[config.mk]
export PLATFORM = ihp-sg13g2
export DESIGN_NAME = lsu_mem_initiator
export DESIGN_NICKNAME = d
export VERILOG_FILES = /design/src/rtl/lsu_pkg.sv /design/src/rtl/lsu_extend.sv /design/src/rtl/lsu_mem_initiator.sv
export SDC_FILE = /design/constraint.sdc
export NUM_CORES = 1
export LEC_CHECK = 0
export BUFFER_PORTS_ARGS = -buffer_cell sg13g2_buf_1
export CAP_MARGIN = 15
export CORE_MARGIN = 35
export CORE_UTILIZATION = 35
export CTS_CLUSTER_DIAMETER = 150
export DETAILED_ROUTE_END_ITERATION = 10
export PLACE_DENSITY = 0.59
export SYNTH_ARGS = -nofsm -noshare
export SYNTH_HDL_FRONTEND = slang
export SYNTH_HIERARCHICAL = 1
export SYNTH_SLANG_ARGS = --single-unit
export TNS_END_PERCENT = 100
[constraint.sdc]
create_clock -name clk_i -period 2.4 [get_ports clk_i]
set_input_delay 0.36 -clock clk_i [delete_from_list [all_inputs] [get_ports clk_i]]
set_output_delay 0.36 -clock clk_i [all_outputs]
set_load 0.01 [all_outputs]
[src/rtl/lsu_pkg.sv]
// Shared LSU types: access-size encodings, the initiator state enum,
// and the sub-word merge / load-extension helpers.
package lsu_pkg;

    localparam logic [1:0] SZ_BYTE = 2'b00;
    localparam logic [1:0] SZ_HALF = 2'b01;
    localparam logic [1:0] SZ_WORD = 2'b10;

    typedef enum logic [1:0] {
        ST_IDLE,
        ST_RD,
        ST_WR,
        ST_RESP
    } lsu_state_e;

    // Number of bytes touched; 0 flags the illegal encoding.
    function automatic logic [2:0] lsu_bytes(
        input logic [1:0] size
    );
        logic [2:0] n;
        case (size)
            SZ_BYTE: n = 3'd1;
            SZ_HALF: n = 3'd2;
            SZ_WORD: n = 3'd4;
            default: n = 3'd0;
        endcase
        return n;
    endfunction

    // Overlay the low store bytes onto the word read back from memory.
    function automatic logic [31:0] lsu_merge(
        input logic [1:0]  size,
        input logic [31:0] rdata,
        input logic [31:0] wdata
    );
        logic [31:0] m;
        case (size)
            SZ_BYTE: m = {rdata[31:8], wdata[7:0]};
            SZ_HALF: m = {rdata[31:16], wdata[15:0]};
            default: m = wdata;
        endcase
        return m;
    endfunction

    function automatic logic [31:0] lsu_extend_data(
        input logic [1:0]  size,
        input logic        sgn,
        input logic [31:0] data
    );
        logic [31:0] r;
        case (size)
            SZ_BYTE: r = {{24{sgn & data[7]}}, data[7:0]};
            SZ_HALF: r = {{16{sgn & data[15]}}, data[15:0]};
            default: r = data;
        endcase
        return r;
    endfunction

endpackage

[src/rtl/lsu_extend.sv]
// Combinational load-data extension by access size and signedness.
// Ports: size/sgn select the rule, rdata is the raw word, result is extended.
module lsu_extend
    import lsu_pkg::*;
(
    input  logic [1:0]  size,
    input  logic        sgn,
    input  logic [31:0] rdata,
    output logic [31:0] result
);

    assign result = lsu_extend_data(size, sgn, rdata);

endmodule

[src/rtl/lsu_mem_initiator.sv]
// LSU data-memory initiator: one load/store at a time, RMW for sub-word
// stores, stall while busy. Ports: req_* from MEM stage, resp_* back,
// mem_* to data memory. Optional macro LSU_ALIGN_CHECK_EN flags
// misaligned half/word accesses as errors.
module lsu_mem_initiator
    import lsu_pkg::*;
#(
    parameter int MEM_BYTES = 32,
    parameter int ADDR_W    = 32
) (
    input  logic              clk_i,
    input  logic              rst_i,
    input  logic              req_valid_i,
    output logic              req_ready_o,
    input  logic              req_write_i,
    input  logic [1:0]        req_size_i,
    input  logic              req_signed_i,
    input  logic [ADDR_W-1:0] req_addr_i,
    input  logic [31:0]       req_wdata_i,
    output logic              resp_valid_o,
    output logic [31:0]       resp_data_o,
    output logic              resp_err_o,
    output logic              stall_o,
    output logic [ADDR_W-1:0] mem_addr_o,
    output logic              mem_read_o,
    output logic              mem_write_o,
    output logic [31:0]       mem_wdata_o,
    input  logic [31:0]       mem_rdata_i,
    input  logic              mem_ready_i
);

    localparam int AW1 = ADDR_W + 1;

    lsu_state_e state_q;
    lsu_state_e state_d;

    logic              op_write_q;
    logic [1:0]        op_size_q;
    logic              op_signed_q;
    logic [31:0]       op_wdata_q;
    logic [ADDR_W-1:0] mem_addr_q;
    logic [31:0]       mem_wdata_q;
    logic [31:0]       resp_data_q;
    logic              resp_err_q;
    logic [31:0]       ext_data;

    logic [AW1-1:0]    end_addr;
    logic              size_err;
    logic              range_err;
    logic              align_err;
    logic              req_err;
    logic              word_store;
    logic              accept;

    // One extra bit so addr + bytes cannot wrap past the range check.
    assign end_addr  = {1'b0, req_addr_i}
                     + AW1'(lsu_bytes(req_size_i));
    assign size_err  = (req_size_i == 2'b11);
    assign range_err = (end_addr > AW1'(MEM_BYTES));

`ifdef LSU_ALIGN_CHECK_EN
    assign align_err =
        ((req_size_i == SZ_HALF) && req_addr_i[0]) ||
        ((req_size_i == SZ_WORD) && (req_addr_i[1:0] != 2'b00));
`else
    assign align_err = 1'b0;
`endif

    assign req_err    = size_err | range_err | align_err;
    assign word_store = req_write_i && (req_size_i == SZ_WORD);
    assign accept     = (state_q == ST_IDLE) && req_valid_i;

    always_ff @(posedge clk_i or negedge rst_i) begin
        if (!rst_i) begin
            state_q <= ST_IDLE;
        end else begin
            state_q <= state_d;
        end
    end

    always_comb begin
        state_d      = state_q;
        req_ready_o  = 1'b0;
        stall_o      = 1'b1;
        mem_read_o   = 1'b0;
        mem_write_o  = 1'b0;
        resp_valid_o = 1'b0;
        unique case (state_q)
            ST_IDLE: begin
                req_ready_o = 1'b1;
                stall_o     = 1'b0;
                if (req_valid_i) begin
                    if (req_err) begin
                        state_d = ST_RESP;
                    end else if (word_store) begin
                        state_d = ST_WR;
                    end else begin
                        state_d = ST_RD;
                    end
                end
            end
            ST_RD: begin
                mem_read_o = 1'b1;
                if (mem_ready_i) begin
                    state_d = op_write_q ? ST_WR : ST_RESP;
                end
            end
            ST_WR: begin
                mem_write_o = 1'b1;
                if (mem_ready_i) begin
                    state_d = ST_RESP;
                end
            end
            ST_RESP: begin
                resp_valid_o = 1'b1;
                state_d      = ST_IDLE;
            end
            default: begin
                state_d = ST_IDLE;
            end
        endcase
    end

    // Address/data registers only load when entering RD or WR, so
    // they keep their last value in IDLE and RESP.
    always_ff @(posedge clk_i or negedge rst_i) begin
        if (!rst_i) begin
            op_write_q  <= 1'b0;
            op_size_q   <= SZ_BYTE;
            op_signed_q <= 1'b0;
            op_wdata_q  <= '0;
            mem_addr_q  <= '0;
            mem_wdata_q <= '0;
            resp_data_q <= '0;
            resp_err_q  <= 1'b0;
        end else begin
            if (accept) begin
                op_write_q  <= req_write_i;
                op_size_q   <= req_size_i;
                op_signed_q <= req_signed_i;
                op_wdata_q  <= req_wdata_i;
                resp_data_q <= '0;
                resp_err_q  <= req_err;
                if (!req_err) begin
                    mem_addr_q <= req_addr_i;
                    if (word_store) begin
                        mem_wdata_q <= req_wdata_i;
                    end
                end
            end
            if ((state_q == ST_RD) && mem_ready_i) begin
                if (op_write_q) begin
                    mem_wdata_q <= lsu_merge(op_size_q,
                                             mem_rdata_i,
                                             op_wdata_q);
                end else begin
                    resp_data_q <= ext_data;
                end
            end
        end
    end

    lsu_extend u_extend (
        .size   (op_size_q),
        .sgn    (op_signed_q),
        .rdata  (mem_rdata_i),
        .result (ext_data)
    );

    assign mem_addr_o  = mem_addr_q;
    assign mem_wdata_o = mem_wdata_q;
    assign resp_data_o = resp_data_q;
    assign resp_err_o  = resp_err_q;

endmodule

==> impl_results.md, run 1 <==
- Status: finished, violations left
- Failing checks: fanout limit
- Period utilization: 0.766
- Post-synthesis sequential area ratio: 0.533
- Max Cap Viol: 0
- Clock skew: ~11 ps
- Rows: 49
- WL/cell: about 32 µm
- Fin nets: between 1k and 1.5k
- DP Area: approximately 14000 µm²
- Die area: about 67000 µm²
- Core area: 34900 µm²
- Worst slack, placed: around 230 ps
- Hold path depth: 3
- Worst R2R Path Depth: 9
- Critical Path, Cell by Cell: nor2_1 > nand2_1 > nor2_1 > buf_1 > buf_1 > nand2_1 > nor2_1 > a21oi_1 > a22oi_1
- Die width: ~260 µm
- Crit. End Element: flop
- Seq cells post-synth: about 140
- Routed via count: around 6.0k
- Reg2reg setup slack: about 560 ps
- CTS sink count: 135
- Post-Place Cells: a little under 1k
- Layout Cells excl Fill: between 1k and 1.5k
- Root Driver: buf_8
- Synth Area per Inst: around 17 µm²
- Area delta synth->final: 26.1%
- Final Hold Viols: 0
- Cell variety after synth: 35
- Fraction of power spent switching nets: 0.233
- Reg power frac: 0.483
- Netlist Area Pre-Place: 12400 µm²
- Tmin final: about 1800 ps
- WL final: between 30000 and 40000 µm
- Reg2reg end: mem_wdata_o[15]
- I/O pins: 206
- Finished Cell Area: 15600 µm²
- Clock share of power: 0.310
- GRT Util Overall: 0.0653
- Hold Crit Start: mem_rdata_i[1]
- Initial DRT Pass Iterations: 4
- Initial antenna violation count: 0
- HP Class: input pin to flop
- Crit-path slowest cell: nand2_1
- Post_cts resized: 0
- Post-Synthesis Cells: approximately 730
- First-pass GRT wire length: 47800 µm
- CTS Buf Count: approximately 50
- Combinational Power Share: 0.207
- Slew Viols, Final: 0
- Max_slew headroom: 0.856
- Max rail drop VDD: about 7300 µV
- P_int: between 0.006 and 0.007 W
- Clock Pin Slew Worst Setup and Hold Paths: around 20 ps
- Share of post-route cells with drive strength above 1: 0.0635
- Initial DRC Count: 273
- Post-route ant nets: 0
- Yosys warning count: 4
- Total gr overflow: 0
- Tap cells: 0
- Vias per cell: 5.84
- CP top delay family: simple AND/OR/NAND/NOR gates
- Syn nets: a little over 800
- Die H: approximately 260 µm
- NetSw: around 0.0021 W
- Crit start category: flop
- Crit Path Category: flop to flop
- Post-route setup TNS: 0 ps
- CTS tree: done
- CP max FO: 8
- RR Startpoint: state_q[1]
- Postcts setup bufs: 0
- H-tree depth: 5
- Pwr/cell area: roughly 580 nW/µm²
- Hold slack: about 150 ps
- Most common cell after layout, fill and taps aside: buf_1
- Worst Hold End: resp_data_o[1]
- Fmax: between 500 and 600 MHz
- Final worst slack: ~560 ps
- Most frequent cells in the layout: 298 x buf_1, 135 x dfrbpq_1, 104 x nand2_1, 95 x o21ai_1, 52 x and2_1
- Vias in the first global route: between 6k and 7k
- Clock latency on the worst-skew pair: 370 ps
- Slew of the pin with the lowest slew margin: roughly 360 ps
- RSZ-0062 raised after global routing: no
- Post-detail-place hpwl: approximately 27000 µm
- Worst endpoint data arrival time: between 2000 and 2500 ps
- CP dominant cell by count: nor2_1
- Max-fanout violation count: 1
- Critical Path RT: 2630 ps
- # setup viols final: 0
- Crit-path max cell delay: roughly 260 ps
- Post-CTS Hold Buffers: 0
- Bufs and invs on worst path: 2
- # port buffers: 205
- Fillers: ~2.1k
- Clock Path Buffers: 3
- Pin count of the biggest net entering global routing: 17
- Diode count: 0
- Drc violations: 0
- Gp weighted congestion: 0.590
- Initial Util: 0.356
- Pleak: about 1300 nW
==> tightest hold or removal path, cell delays in order <==
cell     delay [ps]
buf_1            50
nand2_1          30
o21ai_1          40
==> flip-flops by register name, summed over array words and instances (netlist names) <==
| register | flops |
|---|---|
| op_size_q | 2 |
| op_signed_q | 1 |
| mem_addr_o | 32 |
| resp_err_o | 1 |
| state_q | 2 |
| mem_wdata_o | 32 |
| resp_data_o | 32 |
| op_write_q | 1 |
| op_wdata_q | 32 |
==> power groups by stage <==
stage / clock network, W / registers (W) / logic, W
2_1_floorplan: 0 / 0.00444 / 0.00113
3_3_place_gp: 0 / 0.00440 / 0.00191
3_5_place_dp: 0 / 0.00441 / 0.00193
4_1_cts: 0.00285 / 0.00439 / 0.00194
5_1_grt: 0.00296 / 0.00445 / 0.00213
6_report: 0.00281 / 0.00438 / 0.00188
==> cell usage after synthesis (all sizes together) <==
master,number,area [µm²]
or3,3,38.1
or2,2,18.1
nor4,7,98.0
nand2b,33,299
nor3,4,50.8
a22oi,35,380
nand3b,3,38.1
nor2,39,287
buf,66,568
nor2b,3,30.8
a21oi,37,336
a21o,17,216
dfrbpq,135,6610
and4,6,87.1
xnor2,1,14.5
nand4,10,109
and3,2,25.4
nand3,5,45.4
o21ai,95,862
inv,12,65.3
and2,52,472
xor2,2,29.0
nand2,104,755
or4,2,29.0
a221oi,2,29.0
mux2,50,909
==> area by class of cell <==
class | instances | area [µm²] | area share
Multi-Input combinational cell | 514 | 5160 | 0.330
Inverter | 12 | 65.3 | 0.00418
Clock buffer | 49 | 1500 | 0.0962
Clock inverter | 7 | 38.1 | 0.00244
Sequential cell | 135 | 6610 | 0.423
Timing Repair Buffer | 306 | 2260 | 0.145
==> stage by stage <==
stage | util | power, W
2_1_floorplan | - | 0.00557
3_3_place_gp | 0.405 | 0.00631
3_5_place_dp | 0.405 | 0.00634
4_1_cts | 0.449 | 0.00918
5_1_grt | 0.449 | 0.00955
6_report | 0.449 | 0.00908
==> how the worst max path moves through the flow <==
stage	slack, ps	cells after the start	from	endpoint
after detailed placement	230	10	req_size_i[0]	mem_wdata_o[15]
final	560	9	state_q[1]	mem_wdata_o[15]
after global routing	280	9	state_q[1]	mem_wdata_o[15]
after floorplan	640	11	req_addr_i[21]	mem_addr_o[3]
after global placement	260	10	req_size_i[0]	mem_wdata_o[15]
after CTS	450	9	state_q[1]	mem_wdata_o[15]
==> kinds of logic (layout without fill, tap and decap cells) <==
kind of cell,count (synthesis),in the layout,share of synthesized area
buffers and inverters,78,374,0.0511
AND/OR/NAND/NOR,275,275,0.192
AO/OA/AOI/OAI,186,186,0.147
multiplexers,50,50,0.0733
XOR/XNOR,3,3,0.00351
flip-flops,135,135,0.533
==> metal layers <==
layer / global-route usage / vias up / wire length (µm)
Metal4: 0.00162 / 2 / 843
Metal3: 0.117 / 84 / 16400
Metal1: - / 3195 / -
Metal5: 0 / - / 12
Metal2: 0.145 / 2697 / 16000
Note: power is estimated with default switching activity, not from simulation.
==> run 2: changes to the inputs <==
==> constraint.sdc (replaced) <==
create_clock -name clk_i -period 1.75 [get_ports clk_i]
set_input_delay 0.2625 -clock clk_i [delete_from_list [all_inputs] [get_ports clk_i]]
set_output_delay 0.2625 -clock clk_i [all_outputs]
set_load 0.01 [all_outputs]
==> run 2 against run 1 <==
- the run still ends with fanout limit unresolved
- fmax grew 25%
- global-route usage grew 0.096 points
- die area is the same
- first-iteration DRC count grew 3.7%
- clock skew shrank 5.8 ps
- clock power grew 37%
- hold slack lost 96 ps
- critical path type unchanged
==> impl_results.md, run 2 (synthesis gave the netlist of run 1 again) <==
- Status: finished, violations left (unchanged)
- Failing checks: fanout limit (unchanged)
- WL/cell: 31.7 µm (was 32.5 µm)
- Fraction of power spent switching nets: 0.232 (was 0.233)
- CP max FO: 8 (unchanged)
- Combinational Power Share: 0.210 (was 0.207)
- CTS sink count: 135 (unchanged)
- Reg2reg setup slack: 270 ps (was 560 ps)
- Post-route setup TNS: 0 ps (unchanged)
- Max_slew headroom: 0.896 (was 0.856)
- Max rail drop VDD: 9200 µV (was 7310 µV)
- Fmax: 678 MHz (was 544 MHz)
- Clock share of power: 0.308 (was 0.310)
- Pwr/cell area: 768 nW/µm² (was 580 nW/µm²)
- Clock Path Buffers: 3 (unchanged)
- Slew Viols, Final: 0 (unchanged)
- Clock skew: 5.13 ps (was 10.9 ps)
- Fin nets: 1162 (was 1122)
- Fillers: 2097 (was 2121)
- GRT Util Overall: 0.0663 (was 0.0653)
- CTS Buf Count: 49 (unchanged)
- Total gr overflow: 0 (unchanged)
- Post_cts resized: 0 (unchanged)
- Tap cells: 0 (unchanged)
- Max Cap Viol: 0 (unchanged)
- Root Driver: buf_8 (unchanged)
- Area of the multi-input gates: 5160 µm² (unchanged)
- Crit-path max cell delay: 230 ps (was 260 ps)
- Initial Util: 0.356 (unchanged)
- Crit start category: flop (unchanged)
- Post-detail-place hpwl: 27900 µm (was 27400 µm)
- Initial antenna violation count: 0 (unchanged)
- Final core utilization: 0.467 (was 0.449)
- Hold Crit Start: mem_rdata_i[6] (was mem_rdata_i[1])
- Clock latency on the worst-skew pair: 370 ps (about the same)
- Clock Pin Slew Worst Setup and Hold Paths: 30 ps (was 20 ps)
- I/O pins: 206 (unchanged)
- Finished Cell Area: 16300 µm² (was 15600 µm²)
- WL final: 33700 µm (was 33200 µm)
- Slew of the pin with the lowest slew margin: 260 ps (was 362 ps)
- Worst R2R Path Depth: 8 (was 9)
- Vias in the first global route: 6529 (was 6456)
- Postcts setup bufs: 0 (unchanged)
- CP endpoint: resp_data_o[23] (was mem_wdata_o[15])
- Drc violations: 0 (unchanged)
- Die H: 258 µm (unchanged)
- H-tree depth: 5 (unchanged)
- Pin count of the biggest net entering global routing: 17 (unchanged)
- Sequential cell area: 6610 µm² (unchanged)
- Gp weighted congestion: 0.582 (was 0.590)
- Vias per cell: 5.73 (was 5.84)
- Initial DRT Pass Iterations: 4 (unchanged)
- Share of post-route cells with drive strength above 1: 0.0894 (was 0.0635)
- Area delta synth->final: 31.1% (was 26.1%)
- NetSw: 0.00289 W (was 0.00211 W)
- Post-CTS Hold Buffers: 0 (unchanged)
- Period utilization: 0.843 (was 0.766)
- Most frequent cells in the layout: 308 x buf_1, 135 x dfrbpq_1, 104 x nand2_1, 95 x o21ai_1, 52 x and2_1 (was 298 x buf_1, 135 x dfrbpq_1, 104 x nand2_1, 95 x o21ai_1, 52 x and2_1)
- Crit. End Element: flop (unchanged)
- Max-fanout violation count: 1 (unchanged)
- Initial DRC Count: 283 (was 273)
- Post-route ant nets: 0 (unchanged)
- Die width: 258 µm (unchanged)
- Routed via count: 6092 (was 5978)
- Reg power frac: 0.482 (was 0.483)
- Worst endpoint data arrival time: 1710 ps (was 2070 ps)
- Pleak: 1260 nW (was 1290 nW)
- RSZ-0062 raised after global routing: no (unchanged)
- Diode count: 0 (unchanged)
- Rows: 49 (unchanged)
- Critical Path RT: 1980 ps (was 2630 ps)
- P_int: 0.00959 W (was 0.00696 W)
- Most common cell after layout, fill and taps aside: buf_1 (unchanged)
- Core area: 34900 µm² (unchanged)
- DP Area: 14700 µm² (was 14100 µm²)
- RR Startpoint: state_q[1] (unchanged)
- Tmin final: 1480 ps (was 1840 ps)
- Reg2reg end: resp_data_o[23] (was mem_wdata_o[15])
- Crit-path slowest cell: dfrbpq_1 (was nand2_1)
- CP dominant cell by count: buf_1 (was nor2_1)
- Crit Path Category: flop to flop (unchanged)
- # port buffers: 205 (unchanged)
- CTS tree: done (unchanged)
- First-pass GRT wire length: 48700 µm (was 47800 µm)
- Critical path origin: state_q[1] (unchanged)
- Critical Path, Cell by Cell: nor2_1 > nand2_1 > buf_2 > buf_1 > buf_1 > buf_1 > nand2_1 > o21ai_1 (was nor2_1 > nand2_1 > nor2_1 > buf_1 > buf_1 > nand2_1 > nor2_1 > a21oi_1 > a22oi_1)
- HP Class: input pin to flop (unchanged)
- Die area: 66700 µm² (unchanged)
- Final Hold Viols: 0 (unchanged)
- # setup viols final: 0 (unchanged)
[run 2: changes by cell type in the layout (fill, tap and decap cells not counted)]
cell,delta
buf_2,+11
buf_4,+5
buf_1,+10
buf_8,+12
buf_16,+2
[run 2: how the worst min path moves through the flow]
stage | endpoint | slack [ps] | depth (start not counted)
2_1_floorplan | mem_wdata_o[0] | 270 | 2
3_3_place_gp | mem_addr_o[25] | 260 | 1
3_5_place_dp | mem_addr_o[23] | 260 | 1
4_1_cts | resp_data_o[6] | 20 | 3
5_1_grt | resp_data_o[2] | 30 | 3
6_report | resp_data_o[6] | 50 | 3
[run 2: metrics by stage]
step	cells	total power (W)	hold WS, ps	setup WS, ps
CTS	1063	0.0126	22.3	266
finish	1063	0.0125	52.5	275
global route	1063	0.0131	26.5	86.2
global placement	1007	0.00870	262	-57.4
detailed placement	1007	0.00874	263	-79.8
floorplan	727	0.00764	274	84.4
[run 2: critical path, delay by kind of cell (launching register included)]
kind | cells | cell delay (ps)
and+or+nand+nor | 3 | 280
DFF | 1 | 230
buffers and inverters | 4 | 740
AOI/OAI and AO/OA | 1 | 90
[run 2: power by group through the flow]
stage | combinational [W] | clock (W) | sequential [W]
3_5_place_dp | 0.00267 | 0 | 0.00606
2_1_floorplan | 0.00155 | 0 | 0.00609
6_report | 0.00262 | 0.00384 | 0.00602
4_1_cts | 0.00269 | 0.00390 | 0.00603
5_1_grt | 0.00296 | 0.00406 | 0.00611
3_3_place_gp | 0.00265 | 0 | 0.00605
[run 2: per-layer routing]
| metal | share of wire | wire, µm | global-route usage |
|---|---|---|---|
| Metal5 | 0 | 0 | 0 |
| Metal4 | 0.017 | 588 | 0.00143 |
| Metal3 | 0.49 | 16500 | 0.117 |
| Metal2 | 0.49 | 16600 | 0.149 |
[run 2: layout make-up]
class                   instances  share of cell area
repair buffers                346               0.177
clock inverters                 7             0.00234
multi-input cells             514               0.317
flip-flops and latches        135               0.407
clock buffers                  49              0.0925
inverters                      12             0.00402
